$ cat src/rtl/dmem_arbiter.sv
// Two-port round-robin arbiter and IDLE/ACCESS/RESP sequencer in front of a single-ported data memory.
// Define DMEM_ARB_FIXED_PRIO_EN for fixed priority (port 0 always wins ties).
module dmem_arbiter #(
  parameter int unsigned MEM_WORDS = 64
) (
  input  logic        clk,
  input  logic        reset,
  input  logic        req0,
  input  logic        req1,
  input  logic        we0,
  input  logic        we1,
  input  logic [31:0] addr0,
  input  logic [31:0] addr1,
  input  logic [31:0] wdata0,
  input  logic [31:0] wdata1,
  output logic        ack0,
  output logic        ack1,
  output logic        err0,
  output logic        err1,
  output logic [31:0] rdata0,
  output logic [31:0] rdata1,
  output logic        MemRead,
  output logic        MemWrite,
  output logic [31:0] memAddress,
  output logic [31:0] memWriteData,
  input  logic [31:0] memReadData
);

  typedef enum logic [1:0] {
    StIdle,
    StAccess,
    StResp
  } state_e;

  state_e      state_q, state_d;
  logic        cmd_we_q, cmd_we_d;
  logic        cmd_err_q, cmd_err_d;
  logic [31:0] cmd_addr_q, cmd_addr_d;
  logic [31:0] cmd_wdata_q, cmd_wdata_d;
  logic        grant_q, grant_d;
  logic [31:0] rdata_q, rdata_d;
`ifndef DMEM_ARB_FIXED_PRIO_EN
  logic        last_grant_q, last_grant_d;
`endif

  logic        winner;
  logic        win_we;
  logic [31:0] win_addr;
  logic [31:0] win_wdata;
  logic        win_illegal;
  logic        access_legal;
  logic        resp;

  // Winner selection: a lone requester always wins; ties go to the port not served last.
  always_comb begin
`ifdef DMEM_ARB_FIXED_PRIO_EN
    winner = ~req0;
`else
    winner = (req0 & req1) ? ~last_grant_q : req1;
`endif
    win_we      = winner ? we1 : we0;
    win_addr    = winner ? addr1 : addr0;
    win_wdata   = winner ? wdata1 : wdata0;
    win_illegal = (win_addr[1:0] != 2'b00) || (win_addr[31:2] >= 30'(MEM_WORDS));
  end

  always_comb begin
    state_d     = state_q;
    cmd_we_d    = cmd_we_q;
    cmd_err_d   = cmd_err_q;
    cmd_addr_d  = cmd_addr_q;
    cmd_wdata_d = cmd_wdata_q;
    grant_d     = grant_q;
    rdata_d     = rdata_q;
`ifndef DMEM_ARB_FIXED_PRIO_EN
    last_grant_d = last_grant_q;
`endif
    case (state_q)
      StIdle: begin
        if (req0 | req1) begin
          cmd_we_d    = win_we;
          cmd_err_d   = win_illegal;
          cmd_addr_d  = win_addr;
          cmd_wdata_d = win_wdata;
          grant_d     = winner;
          state_d     = StAccess;
        end
      end
      StAccess: begin
        rdata_d = (!cmd_we_q && !cmd_err_q) ? memReadData : 32'h0;
        state_d = StResp;
      end
      StResp: begin
`ifndef DMEM_ARB_FIXED_PRIO_EN
        last_grant_d = grant_q;
`endif
        state_d = StIdle;
      end
      default: state_d = StIdle;
    endcase
  end

  always_ff @(posedge clk) begin
    if (reset) begin
      state_q     <= StIdle;
      cmd_we_q    <= 1'b0;
      cmd_err_q   <= 1'b0;
      cmd_addr_q  <= 32'h0;
      cmd_wdata_q <= 32'h0;
      grant_q     <= 1'b0;
      rdata_q     <= 32'h0;
`ifndef DMEM_ARB_FIXED_PRIO_EN
      last_grant_q <= 1'b1;
`endif
    end else begin
      state_q     <= state_d;
      cmd_we_q    <= cmd_we_d;
      cmd_err_q   <= cmd_err_d;
      cmd_addr_q  <= cmd_addr_d;
      cmd_wdata_q <= cmd_wdata_d;
      grant_q     <= grant_d;
      rdata_q     <= rdata_d;
`ifndef DMEM_ARB_FIXED_PRIO_EN
      last_grant_q <= last_grant_d;
`endif
    end
  end

  // Write enable is gated by reset so an interrupted access never commits.
  always_comb begin
    access_legal = (state_q == StAccess) && !cmd_err_q;
    MemRead      = access_legal & ~cmd_we_q;
    MemWrite     = access_legal & cmd_we_q & ~reset;
    memAddress   = cmd_addr_q;
    memWriteData = cmd_wdata_q;
    resp         = (state_q == StResp);
    ack0         = resp & ~grant_q;
    ack1         = resp & grant_q;
    err0         = ack0 & cmd_err_q;
    err1         = ack1 & cmd_err_q;
    rdata0       = ack0 ? rdata_q : 32'h0;
    rdata1       = ack1 ? rdata_q : 32'h0;
  end

endmodule

$ cat config.mk
export PLATFORM = ihp-sg13g2
export DESIGN_NAME = dmem_arbiter
export DESIGN_NICKNAME = d
export VERILOG_FILES = /design/src/rtl/dmem_arbiter.sv
export SDC_FILE = /design/constraint.sdc
export NUM_CORES = 1
export LEC_CHECK = 0
export BUFFER_PORTS_ARGS = -buffer_cell sg13g2_buf_4
export CAP_MARGIN = 10
export CELL_PAD_IN_SITES_DETAIL_PLACEMENT = 1
export CELL_PAD_IN_SITES_GLOBAL_PLACEMENT = 1
export CORE_MARGIN = 22
export CORE_UTILIZATION = 33
export CTS_BUF_LIST = sg13g2_buf_4 sg13g2_buf_8 sg13g2_buf_16
export CTS_CLUSTER_DIAMETER = 80
export DETAILED_ROUTE_END_ITERATION = 8
export GPL_TIMING_DRIVEN = 0
export PLACE_DENSITY = 0.78
export SLEW_MARGIN = 20
export SYNTH_ARGS = -nofsm -noshare
export SYNTH_HDL_FRONTEND = slang
export SYNTH_SLANG_ARGS = --single-unit
$ cat constraint.sdc
create_clock -name clk -period 0.98 [get_ports clk]
set_input_delay 0.098 -clock clk [delete_from_list [all_inputs] [get_ports clk]]
set_output_delay 0.098 -clock clk [all_outputs]
set_load 0.02 [all_outputs]
== Word-level counts from Yosys, hierarchy flattened ==
Cells that the tools add are included.

* Register bits: 102
* Input port bits: 166
* Output and inout bits: 134
* Logic and storage cells: 42

* Magnitude comparators: 1
* Equal/unequal tests: 3
* Multiplexer cells: 9
* Bitwise operators: 13
* Reduce and logical (&&, ||, !) cells: 8

{| class="wikitable"
|+ Operators by type and width
! kind !! count
|-
| two-way mux 32 bit || 5
|-
| >= comparator 30 x 7 -> 1 bit (second input constant) || 1
|-
| bitwise AND 1 bit || 8
|-
| NOT 1 bit || 4
|-
| one-hot mux 2 bit (2 select lines) || 1
|-
| equality test 2 x 1 -> 1 bit (second input constant) || 1
|-
| equality test 2 bit (second input constant) || 1
|-
| logical AND 1 bit || 2
|-
| zero test 1 bit || 2
|-
| zero test 2 bit || 1
|-
| two-way mux 1 bit || 2
|-
| two-way mux 2 bit || 1
|-
| inequality test 2 bit (second input constant) || 1
|-
| AND reduction 2 bit || 1
|-
| nonzero test 2 bit || 1
|-
| logical OR 1 bit || 1
|-
| bitwise OR 1 bit || 1
|}

== Longest topological paths before layout ==
Gate-level depths: netlist (run 1).

* Word-level depth: 5
* Gate-level depth with buffers: 8
* Depth with buffers taken out: 5

== Worst setup path before layout (run 1) ==
No wires, ideal clock.

* Kind: reg2reg
* From: reg state_q[1]
* To: reg rdata_q[10]
* Library setup time: 122 ps
* Arrival: 799 ps
* Required time: 858 ps
* Setup slack: 58 ps
* Stages on the path, launching flop included: 7
* Buffers on the path: 2
* Period minus slack after synthesis: 922 ps
* Cells stage by stage: dfrbpq_1 -> nand2b_1 -> buf_4 -> nor3_2 -> buf_8 -> a22oi_1 -> nor2_1

* Longest elaborated chain between the ends: 1

{| class="wikitable"
|+ Ends and longest elaborated chain
! what !! line !! text
|-
| start: declaration || 35 || <nowiki>state_e state_q, state_d;</nowiki>
|-
| start signal: assignment || 105 || <nowiki>state_q <= StIdle;</nowiki>
|-
| start signal: assignment || 116 || <nowiki>state_q <= state_d;</nowiki>
|-
| equality test 2 x 1 -> 1 bit || 78 || <nowiki>case (state_q)</nowiki>
|-
| end signal: assignment || 122 || <nowiki>rdata_q <= rdata_d;</nowiki>
|-
| end: declaration || 41 || <nowiki>logic [31:0] rdata_q, rdata_d;</nowiki>
|}

No other way between the ends.
A chain may end at the register's enable or synchronous reset.

== Worst setup path after layout (run 1) ==
* From: reg state_q[0]
* To: reg last_grant_q

* Longest elaborated chain between the ends: 1

{| class="wikitable"
|+ Ends and longest elaborated chain
! what !! line !! text
|-
| equality test 2 bit || 78 ||
|-
| end signal: assignment || 124 || <nowiki>last_grant_q <= last_grant_d;</nowiki>
|-
| end: declaration || 43 || <nowiki>logic last_grant_q, last_grant_d;</nowiki>
|}

No other way between the ends.

==> out/summary.json, run 1 <==
{
  "detail_route.wl_per_cell": {"value": 38.48, "unit": "µm"},
  "floorplan_die_area": {"value": 0.04687, "unit": "mm²"},
  "cts_buffers": {"value": 17},
  "crit_path_leading_delay_family": {"value": "buffers and inverters"},
  "setup-violations-final": {"value": 171},
  "max_fanout_violation_count": {"value": 1},
  "area_growth_from_synthesis_to_layout": {"value": 110.1, "unit": "%"},
  "critical_path_arrival": {"value": 1.64, "unit": "ns"},
  "setup.worst_path.start": {"value": "state_q[0]"},
  "place.port_buffers": {"value": 298},
  "core_area": {"value": 0.02931, "unit": "mm²"},
  "worst_r2r_path_depth": {"value": 15},
  "final_worst_path_period_need": {"value": 1.452, "unit": "ns"},
  "cp.required": {"value": 1.16, "unit": "ns"},
  "fraction_of_the_yosys_area_taken_by_sequential_cells": {"value": 50.89, "unit": "%"},
  "synthCells": {"value": 585},
  "finish.net_count": {"value": 1303},
  "worst_ir_drop_vdd": {"value": 21.12, "unit": "mV"},
  "flip_flop_and_latch_count_after_synthesis": {"value": 102},
  "cts_root_buf": {"value": "sg13g2_buf_8"},
  "worstSetupPathDepth": {"value": 15},
  "status": {"value": "finished, violations left"},
  "global_route.overflow_total": {"value": 0},
  "timing_max_transition_violations_final": {"value": 0},
  "detailed_place_hpwl": {"value": 28900, "unit": "µm"},
  "worstPathCellList": {"value": "nand2b_2, buf_1, buf_1, buf_1, buf_1, buf_1, buf_1, buf_1, buf_1, buf_1, buf_1, buf_1, buf_1, a21oi_1, nand2b_1"},
  "cp_max_fo": {"value": 4},
  "synth.yosys.warnings": {"value": 1},
  "grt_util_all_layers": {"value": 11.02, "unit": "%"},
  "tightestPinTransition": {"value": 0.3178, "unit": "ns"},
  "grt_pass1_wl": {"value": 56560, "unit": "µm"},
  "final_util": {"value": 70.37, "unit": "%"},
  "fp.dieH": {"value": 216.5, "unit": "µm"},
  "maximum_capacitance_violations": {"value": 0},
  "gp_congestion": {"value": 0.6298},
  "grt_setup_unrepaired": {"value": "true"},
  "layout-drive-gt1-share": {"value": 52.14, "unit": "%"},
  "number_of_antenna_violations_at_the_first_check_in_global_routing": {"value": 0},
  "crit_path_top_delay_cell": {"value": "sg13g2_dfrbpq_2"},
  "finalWorstSetupSlack": {"value": -0.4722, "unit": "ns"},
  "crit_type": {"value": "register to register"},
  "route.detailed.vias_per_inst": {"value": 5.570},
  "top_level_ports": {"value": 300},
  "well_tap_count": {"value": 0},
  "tritoncts": {"value": "done"},
  "clock_skew": {"value": 0.003039, "unit": "ns"},
  "route.vias.total": {"value": 6378},
  "rows": {"value": 45},
  "cp_common_cell": {"value": "sg13g2_buf_1"},
  "crit_buf_inv": {"value": 12},
  "synth.avg_cell_area": {"value": 16.79, "unit": "µm²"},
  "first_pass_iters": {"value": 4},
  "setup.worst_path.start_class": {"value": "register"},
  "worstSetupEndpointType": {"value": "register"},
  "yosys.cell_types.count": {"value": 25},
  "holdCritStartpoint": {"value": "reset"},
  "clock.fmax": {"value": 688.6, "unit": "MHz"},
  "layout.cells.most_common": {"value": "sg13g2_buf_4"},
  "clk_transition_reported_paths": {"value": 0.03, "unit": "ns"},
  "clk_path_buf_depth": {"value": 2},
  "clk_latency": {"value": 0.31, "unit": "ns"},
  "power-per-cell-area": {"value": 654.7, "unit": "mW/mm²"},
  "insertedDiodeCount": {"value": 0},
  "maxSlewHeadroom": {"value": 87.33, "unit": "%"},
  "die_w": {"value": 216.5, "unit": "µm"},
  "synth.cell_area": {"value": 0.009820, "unit": "mm²"},
  "hold_depth": {"value": 3},
  "min_path_type": {"value": "input pin to register"},
  "violations": {"value": "fanout limit, setup timing"},
  "drt_first_iter_violations": {"value": 345},
  "hold_viol": {"value": 0},
  "ant_nets": {"value": 0},
  "vias_in_the_first_global_route": {"value": 6807},
  "drt_drc_violations_left": {"value": 0},
  "layout_common_cells": {"value": "231 x sg13g2_buf_4, 111 x sg13g2_nor2_2, 104 x sg13g2_buf_8, 102 x sg13g2_tiehi, 100 x sg13g2_dfrbpq_1"},
  "initial_core_utilization": {"value": 33.50, "unit": "%"},
  "fin_crit_sh": {"value": 148.2, "unit": "%"},
  "grt_start_max_net_pins": {"value": 17},
  "power_leakage": {"value": 701.0, "unit": "nW"},
  "cts.htree.levels": {"value": 4},
  "cts_sinks": {"value": 102},
  "drt-total-wl": {"value": 44060, "unit": "µm"},
  "worstReg2RegStart": {"value": "state_q[0]"},
  "cp_slowest_stage_delay": {"value": 0.19, "unit": "ns"},
  "finalPower": {"value": 13.51, "unit": "mW"}
}
[worst register-to-register path, delay by kind of cell, from the launching register on]
| family | cells | stage delay (ns) |
|---|---|---|
| AOI/OAI and AO/OA | 1 | 0.08 |
| and+or+nand+nor | 2 | 0.21 |
| buffers and inverters | 12 | 0.87 |
| DFF | 1 | 0.19 |
[power by group]
part / switching, mW / total [mW] / internal [mW]
sequential: 0.187 / 6.27 / 6.09
clock: 1.36 / 3.84 / 2.48
combinational: 1.40 / 3.40 / 2.00
total: 2.94 / 13.5 / 10.6
[synth_stat cells]
master,instances,area share (%)
sg13g2_nand2b_1,4,0.37
sg13g2_nor3_1,67,6.2
sg13g2_nor2_1,169,12
sg13g2_or3_1,1,0.13
sg13g2_inv_1,3,0.17
sg13g2_nand2_1,2,0.15
sg13g2_mux2_1,65,12
sg13g2_buf_2,19,1.8
sg13g2_dfrbpq_1,102,51
sg13g2_nor4_1,12,1.3
sg13g2_nor3_2,1,0.17
sg13g2_buf_4,5,0.74
sg13g2_nand3_1,1,0.092
sg13g2_nor2_2,1,0.11
sg13g2_a21oi_1,3,0.28
sg13g2_buf_1,20,1.5
sg13g2_o21ai_1,2,0.18
sg13g2_and2_1,64,5.9
sg13g2_tiehi,1,0.074
sg13g2_a22oi_1,32,3.5
sg13g2_and3_1,1,0.13
sg13g2_a221oi_1,1,0.15
sg13g2_buf_8,5,1.2
sg13g2_nand4_1,3,0.33
sg13g2_nor2b_2,1,0.13
[worst paths after layout]
kind	to	slack [ns]
max reg2reg	last_grant_q	-0.47
min reg2reg	memWriteData[20]	0.31
min	state_q[1]	0.02
max	last_grant_q	-0.47
[flip-flops by register name (all words and copies together) (netlist names)]
register / flops
memAddress: 32
memWriteData: 32
rdata_q: 32
state_q: 2
cmd_err_q: 1
cmd_we_q: 1
grant_q: 1
last_grant_q: 1
[cell families after synthesis]
group,synth area share [%]
compound gates,4.146
buf+inv,5.341
flops,50.89
mux,12.01
other cells,0.07392
simple gates,27.53
[area by class of cell]
type | count | area [µm²]
fill | 1649 | 8684
timing repair buffer | 436 | 7845
multi-input combinational | 430 | 5122
sequential | 102 | 5000
buffer | 45 | 1100
clock buffer | 17 | 749.3
tie | 102 | 740.3
clock inverter | 10 | 54.43
inverter | 3 | 16.33
[what timing repair did]
action                                 in CTS  in global routing
pin swaps                                  42                102
setup buffers                              28                 45
endpoints found under the hold margin      32                  0
resized for setup                         312                170
hold buffers                               31                  0
setup endpoints to repair                 168                170
[metrics by stage]
stage	hold slack, ns	instance area (µm²)	TNS, ns	setup slack (ns)	std cells
global placement	0.2657	14880	-9.032	-0.1062	984
floorplan	0.2123	10550	0	0.05841	686
detailed placement	0.2777	15200	-37.55	-0.6214	1028
global route	0.01146	20630	-47.87	-0.5654	1145
finish	0.01547	20630	-35.40	-0.4722	1145
CTS	-0.05286	19290	-32.08	-0.3577	1114
[per-layer routing]
| metal | vias up | GRT usage, % | routed length [µm] |
|---|---|---|---|
| Metal4 | 0 | 0.1407 | 1226 |
| Metal3 | 146 | 17.87 | 18900 |
| Metal2 | 3140 | 27.09 | 23930 |
| Metal1 | 3092 | - | - |
| Metal5 | - | 0 | 0 |
(Power assumes the default switching activity.)
==> inputs of run 2 (changes only) <==
==> constraint.sdc (replaced) <==
create_clock -name clk -period 1.2 [get_ports clk]
set_input_delay 0.12 -clock clk [delete_from_list [all_inputs] [get_ports clk]]
set_output_delay 0.12 -clock clk [all_outputs]
set_load 0.02 [all_outputs]
==> out/summary.json, run 2 (synthesized netlist as in run 1, its figures left out) <==
{
  "clk_transition_reported_paths": {"value": 0.03, "unit": "ns"},
  "drt_first_iter_violations": {"value": 215},
  "cp_common_cell": {"value": "sg13g2_buf_4"},
  "number_of_antenna_violations_at_the_first_check_in_global_routing": {"value": 0},
  "global_route.overflow_total": {"value": 0},
  "worst_ir_drop_vdd": {"value": 18.98, "unit": "mV"},
  "clock.fmax": {"value": 729.6, "unit": "MHz"},
  "violations": {"value": "fanout limit, setup timing"},
  "crit_buf_inv": {"value": 3},
  "power-per-cell-area": {"value": 558.9, "unit": "mW/mm²"},
  "hold_viol": {"value": 0},
  "cts_sinks": {"value": 102},
  "cts_root_buf": {"value": "sg13g2_buf_8"},
  "first_pass_iters": {"value": 4},
  "power_leakage": {"value": 800.6, "unit": "nW"},
  "cts_buffers": {"value": 17},
  "finalPower": {"value": 10.05, "unit": "mW"},
  "tightestPinTransition": {"value": 0.2403, "unit": "ns"},
  "worstSetupEndpointType": {"value": "primary output"},
  "detailed_place_hpwl": {"value": 28900, "unit": "µm"},
  "route.detailed.vias_per_inst": {"value": 5.294},
  "rows": {"value": 45},
  "cp.required": {"value": 1.08, "unit": "ns"},
  "grt_setup_unrepaired": {"value": "true"},
  "clk_latency": {"value": 0.30, "unit": "ns"},
  "initial_core_utilization": {"value": 33.50, "unit": "%"},
  "finish.net_count": {"value": 1261},
  "metal2_length": {"value": 19730, "unit": "µm"},
  "die_w": {"value": 216.5, "unit": "µm"},
  "wl_metal3": {"value": 17990, "unit": "µm"},
  "floorplan_die_area": {"value": 0.04687, "unit": "mm²"},
  "critical_path_arrival": {"value": 1.25, "unit": "ns"},
  "grt_start_max_net_pins": {"value": 17},
  "gp_congestion": {"value": 0.6298},
  "layout.cells.most_common": {"value": "sg13g2_buf_4"},
  "layout-drive-gt1-share": {"value": 37.99, "unit": "%"},
  "top_level_ports": {"value": 300},
  "core_area": {"value": 0.02931, "unit": "mm²"},
  "area_growth_from_synthesis_to_layout": {"value": 83.20, "unit": "%"},
  "status": {"value": "finished, violations left"},
  "fp.dieH": {"value": 216.5, "unit": "µm"},
  "timing_max_transition_violations_final": {"value": 0},
  "setup.worst_path.start_class": {"value": "register"},
  "grt_util_all_layers": {"value": 10.52, "unit": "%"},
  "well_tap_count": {"value": 0},
  "crit_path_top_delay_cell": {"value": "sg13g2_dfrbpq_2"},
  "post-route-cell-area": {"value": 0.01799, "unit": "mm²"},
  "finalHoldWorstSlack": {"value": 0.02313, "unit": "ns"},
  "detail_route.wl_per_cell": {"value": 34.75, "unit": "µm"},
  "place.port_buffers": {"value": 298},
  "vias_in_the_first_global_route": {"value": 6622},
  "cp_slowest_stage_delay": {"value": 0.19, "unit": "ns"},
  "setup-violations-final": {"value": 64},
  "clock_skew": {"value": 0.004578, "unit": "ns"},
  "nFillCells": {"value": 1863},
  "drt-total-wl": {"value": 38330, "unit": "µm"},
  "ant_nets": {"value": 0},
  "finalWorstSetupSlack": {"value": -0.1706, "unit": "ns"},
  "maxSlewHeadroom": {"value": 90.41, "unit": "%"},
  "route.vias.total": {"value": 5839},
  "final_worst_path_period_need": {"value": 1.371, "unit": "ns"},
  "worstPathCellList": {"value": "nand2b_2, nor2_2, buf_2, buf_4, and2_1, buf_4"},
  "wl_metal4": {"value": 618, "unit": "µm"},
  "fin_crit_sh": {"value": 114.2, "unit": "%"},
  "drt_drc_violations_left": {"value": 0},
  "cp_max_fo": {"value": 8},
  "maximum_capacitance_violations": {"value": 0},
  "insertedDiodeCount": {"value": 0},
  "min_path_type": {"value": "input pin to register"},
  "crit_type": {"value": "register to primary output"},
  "tritoncts": {"value": "done"},
  "clk_path_buf_depth": {"value": 2},
  "crit_path_leading_delay_family": {"value": "simple AND/OR/NAND/NOR gates"},
  "grt_pass1_wl": {"value": 54070, "unit": "µm"},
  "placed_cell_area": {"value": 0.01520, "unit": "mm²"},
  "cts.htree.levels": {"value": 4},
  "final_util": {"value": 61.37, "unit": "%"},
  "layout_common_cells": {"value": "257 x sg13g2_buf_4, 165 x sg13g2_nor2_1, 102 x sg13g2_tiehi, 100 x sg13g2_dfrbpq_1, 74 x sg13g2_buf_8"},
  "max_fanout_violation_count": {"value": 1}
}
-- run 2: cell count changes in the layout (fill, tap and decap cells not counted), moves of 3 or more --
cell / before / now
sg13g2_buf_4: 231 / 257
sg13g2_and2_1: 50 / 36
sg13g2_nor2_1: 59 / 165
sg13g2_buf_8: 104 / 74
sg13g2_buf_2: 13 / 20
sg13g2_nor3_2: 54 / 1
sg13g2_nor3_1: 14 / 67
sg13g2_buf_16: 63 / 30
sg13g2_and2_2: 14 / 28
sg13g2_nor2_2: 111 / 5
sg13g2_buf_1: 56 / 47
sg13g2_dlygate4sd3_1: 31 / 28
-- run 2: power breakdown --
group	internal [mW]	total (mW)	switching, mW
registers	4.97	5.09	0.122
clock network	2.02	3.10	1.07
logic	1.02	1.87	0.844
total	8.01	10.1	2.04
-- run 2: worst paths after layout --
path                    start          endpoint  slack, ns  cells after the start
min reg2reg  memWriteData[20]  memWriteData[20]       0.32                      2
max reg2reg        state_q[1]       rdata_q[20]       0.05                      9
max                state_q[0]        rdata0[27]      -0.17                      6
min            memReadData[1]        rdata_q[1]       0.02                      3
-- run 2: worst min-delay path: cells and delay by family --
family	cells	cell delay (ns)
AND/OR/NAND/NOR	1	0.04
AO/OA/AOI/OAI	1	0.07
buffers and inverters	1	0.06
-- run 2: timing repair --
| item | CTS | global route |
|---|---|---|
| pin swaps | 3 | 4 |
| hold endpoints to repair | 28 | 0 |
| hold buffers | 28 | 0 |
| gates cloned | 0 | 0 |
| setup endpoints to repair | 142 | 134 |
| setup buffers | 8 | 15 |
| resized for setup | 112 | 78 |
-- run 2: through the flow --
| stage | instances | TNS, ns | setup WS (ns) |
|---|---|---|---|
| after floorplan | 686 | 0 | 0.2784 |
| after global placement | 984 | 0 | 0.1122 |
| after detailed placement | 1028 | -9.504 | -0.4234 |
| after CTS | 1091 | -9.371 | -0.1875 |
| after global routing | 1103 | -12.12 | -0.2333 |
| final | 1103 | -5.996 | -0.1706 |
-- run 2: routing by layer --
metal,GRT usage [%],up-vias,part of all wire [%]
Metal1,-,3006,-
Metal3,17.64,68,47
Metal2,25.17,2765,51
Metal5,0,-,0
Metal4,0.08441,0,1.6
-- run 2: layout make-up --
cell class | count | area (µm²) | area share, %
Sequential cell | 102 | 5000 | 27.80
Inverter | 3 | 16.33 | 0.09077
Clock buffer | 17 | 749.3 | 4.165
Timing Repair Buffer | 390 | 6343 | 35.26
Tie cell | 102 | 740.3 | 4.115
Multi-Input combinational cell | 430 | 4362 | 24.25
Clock inverter | 10 | 54.43 | 0.3026
Buffer | 49 | 723.9 | 4.024
==> inputs of run 3 (changes only) <==
--- a/config.mk
+++ b/config.mk
@@ -10,12 +10,13 @@
 export CELL_PAD_IN_SITES_DETAIL_PLACEMENT = 1
 export CELL_PAD_IN_SITES_GLOBAL_PLACEMENT = 1
 export CORE_MARGIN = 22
-export CORE_UTILIZATION = 33
+export CORE_UTILIZATION = 36
 export CTS_BUF_LIST = sg13g2_buf_4 sg13g2_buf_8 sg13g2_buf_16
 export CTS_CLUSTER_DIAMETER = 80
 export DETAILED_ROUTE_END_ITERATION = 8
+export GPL_ROUTABILITY_DRIVEN = 0
 export GPL_TIMING_DRIVEN = 0
-export PLACE_DENSITY = 0.78
+export PLACE_DENSITY = 0.81
 export SLEW_MARGIN = 20
 export SYNTH_ARGS = -nofsm -noshare
 export SYNTH_HDL_FRONTEND = slang
==> constraint.sdc (replaced) <==
create_clock -name clk -period 1.5 [get_ports clk]
set_input_delay 0.15 -clock clk [delete_from_list [all_inputs] [get_ports clk]]
set_output_delay 0.15 -clock clk [all_outputs]
set_load 0.02 [all_outputs]
==> out/summary.json, run 3 (synthesized netlist as in run 1, its figures left out) <==
{
  "power_leakage": {"value": 701.8, "unit": "nW"},
  "layout-drive-gt1-share": {"value": 33.96, "unit": "%"},
  "setup.worst_path.start": {"value": "state_q[0]"},
  "worst_r2r_path_depth": {"value": 8},
  "worst_ir_drop_vdd": {"value": 6.424, "unit": "mV"},
  "clock.fmax": {"value": 710.1, "unit": "MHz"},
  "clk_path_buf_depth": {"value": 2},
  "nFillCells": {"value": 1791},
  "timing_max_transition_violations_final": {"value": 0},
  "setup-violations-final": {"value": 0},
  "core_area": {"value": 0.02676, "unit": "mm²"},
  "cts_sinks": {"value": 102},
  "cts_root_buf": {"value": "sg13g2_buf_8"},
  "wl_metal4": {"value": 395, "unit": "µm"},
  "place.port_buffers": {"value": 298},
  "crit_path_top_delay_cell": {"value": "sg13g2_dfrbpq_1"},
  "first_pass_iters": {"value": 4},
  "crit_type": {"value": "register to primary output"},
  "layout_common_cells": {"value": "306 x sg13g2_buf_4, 169 x sg13g2_nor2_1, 102 x sg13g2_dfrbpq_1, 102 x sg13g2_tiehi, 67 x sg13g2_nor3_1"},
  "status": {"value": "finished, violations left"},
  "drt-total-wl": {"value": 33520, "unit": "µm"},
  "cts.htree.levels": {"value": 4},
  "sequentialPowerShare": {"value": 51.9, "unit": "%"},
  "detailed_place_hpwl": {"value": 28960, "unit": "µm"},
  "comb_power_share": {"value": 17.0, "unit": "%"},
  "rrSetupSlack": {"value": 0.15, "unit": "ns"},
  "fin_crit_sh": {"value": 93.88, "unit": "%"},
  "top_level_ports": {"value": 300},
  "floorplan_die_area": {"value": 0.04375, "unit": "mm²"},
  "drt_first_iter_violations": {"value": 195},
  "clock_power_share": {"value": 31.1, "unit": "%"},
  "cts_buffers": {"value": 17},
  "wl_metal3": {"value": 16400, "unit": "µm"},
  "route.detailed.vias_per_inst": {"value": 5.176},
  "area_growth_from_synthesis_to_layout": {"value": 64.15, "unit": "%"},
  "number_of_antenna_violations_at_the_first_check_in_global_routing": {"value": 0},
  "well_tap_count": {"value": 0},
  "critical_path_arrival": {"value": 1.26, "unit": "ns"},
  "finalHoldWorstSlack": {"value": 0.01745, "unit": "ns"},
  "tritoncts": {"value": "done"},
  "p_switching": {"value": 1.551, "unit": "mW"},
  "min_path_type": {"value": "input pin to register"},
  "grt_util_all_layers": {"value": 10.12, "unit": "%"},
  "maximum_capacitance_violations": {"value": 0},
  "initial_core_utilization": {"value": 36.69, "unit": "%"},
  "setup.worst_path.start_class": {"value": "register"},
  "die_w": {"value": 209.2, "unit": "µm"},
  "internal-power": {"value": 6.283, "unit": "mW"},
  "drt_drc_violations_left": {"value": 0},
  "power-per-cell-area": {"value": 486.1, "unit": "mW/mm²"},
  "crit_path_leading_delay_family": {"value": "buffers and inverters"},
  "place_worst_setup_slack": {"value": -0.1521, "unit": "ns"},
  "detail_route.wl_per_cell": {"value": 31.53, "unit": "µm"},
  "clk_latency": {"value": 0.30, "unit": "ns"},
  "metal2_length": {"value": 16720, "unit": "µm"},
  "grt_pass1_wl": {"value": 49080, "unit": "µm"},
  "cts_hold_buf": {"value": 0},
  "ant_nets": {"value": 0},
  "insertedDiodeCount": {"value": 0},
  "cp_max_fo": {"value": 8},
  "final_worst_path_period_need": {"value": 1.408, "unit": "ns"},
  "layout.cells.most_common": {"value": "sg13g2_buf_4"},
  "finalWorstSetupSlack": {"value": 0.09182, "unit": "ns"},
  "grt_start_max_net_pins": {"value": 17},
  "fp.dieH": {"value": 209.2, "unit": "µm"},
  "worstSetupEndpointType": {"value": "primary output"},
  "net_switching_fraction_of_the_power": {"value": 19.80, "unit": "%"},
  "maxSlewHeadroom": {"value": 90.72, "unit": "%"},
  "worstSetupPathDepth": {"value": 7},
  "tightestPinTransition": {"value": 0.2326, "unit": "ns"},
  "worstReg2RegStart": {"value": "state_q[1]"},
  "crit_buf_inv": {"value": 4},
  "critPathCapture": {"value": "rdata1[15]"},
  "route.vias.total": {"value": 5502},
  "r2r_end": {"value": "memWriteData[23]"},
  "max_fanout_violation_count": {"value": 1},
  "cp_slowest_stage_delay": {"value": 0.19, "unit": "ns"},
  "clk_transition_reported_paths": {"value": 0.03, "unit": "ns"},
  "global_route.overflow_total": {"value": 0},
  "vias_in_the_first_global_route": {"value": 6210},
  "violations": {"value": "fanout limit"},
  "worstPathCellList": {"value": "nand2b_2, nor2_1, buf_2, buf_2, buf_4, and2_1, buf_4"},
  "hold_viol": {"value": 0},
  "rows": {"value": 43},
  "clock_skew": {"value": 0.006575, "unit": "ns"},
  "finish.net_count": {"value": 1221},
  "cp.required": {"value": 1.35, "unit": "ns"}
}
-- run 3: cell count changes in the layout (fill, tap and decap cells not counted) --
cell	delta
sg13g2_and2_1	+28
sg13g2_and2_2	-28
sg13g2_buf_1	+12
sg13g2_buf_16	-14
sg13g2_buf_2	+8
sg13g2_buf_4	+49
sg13g2_buf_8	-67
sg13g2_dfrbpq_1	+2
sg13g2_dfrbpq_2	-2
sg13g2_dlygate4sd3_1	-28
sg13g2_nor2_1	+4
sg13g2_nor2_2	-4
-- run 3: power groups by stage --
stage	Sequential (mW)	Combinational, mW	Clock [mW]
floorplan	4.18	0.513	0
global placement	4.09	1.26	0
detailed placement	4.10	1.32	0
CTS	4.07	1.33	2.49
global route	4.09	1.45	2.59
finish	4.07	1.33	2.44
-- run 3: per-layer routing --
metal | vias to the layer above | global-route usage (%) | share of wire, %
Metal1 | 2907 | - | -
Metal2 | 2553 | 23.40 | 50
Metal3 | 42 | 17.65 | 49
Metal4 | 0 | 0 | 1.2
Metal5 | - | 0 | 0
-- run 3: worst min path at each step --
stage | startpoint | endpoint | slack, ns | cells past startpoint
floorplan | memReadData[0] | rdata_q[0] | 0.26 | 2
global placement | memWriteData[30] | memWriteData[30] | 0.30 | 2
detailed placement | memWriteData[12] | memWriteData[12] | 0.31 | 2
CTS | memReadData[15] | rdata_q[15] | 0.005 | 3
global route | memReadData[14] | rdata_q[14] | 0.003 | 3
finish | reset | state_q[1] | 0.02 | 2
-- run 3: what timing repair did --
item / 4_1_cts / 5_1_grt
gates resized for setup: 4 / 13
setup endpoints to repair: 57 / 92
pin swaps: 1 / 1
setup buffers: 2 / 6
hold endpoints to repair: 0 / 0
-- run 3: metrics by stage --
step | cells | util (%) | power, mW | instance area [µm²] | setup TNS, ns
2_1_floorplan | 686 | - | 4.692 | 10550 | 0
3_3_place_gp | 984 | 55.60 | 5.350 | 14880 | 0
3_5_place_dp | 1028 | 56.79 | 5.424 | 15200 | -1.150
4_1_cts | 1057 | 59.88 | 7.889 | 16020 | 0
5_1_grt | 1063 | 60.23 | 8.121 | 16120 | -0.01310
6_report | 1063 | 60.23 | 7.836 | 16120 | 0
-- run 3: cell type report --
class | instances | area [µm²] | share of cell area (%)
Buffer | 49 | 522.5 | 3.242
Clock buffer | 17 | 749.3 | 4.649
Multi-Input combinational cell | 430 | 4296 | 26.65
Sequential cell | 102 | 4997 | 31.00
Tie cell | 102 | 740.3 | 4.593
Clock inverter | 10 | 54.43 | 0.3377
Inverter | 3 | 16.33 | 0.1013
Timing Repair Buffer | 350 | 4743 | 29.42
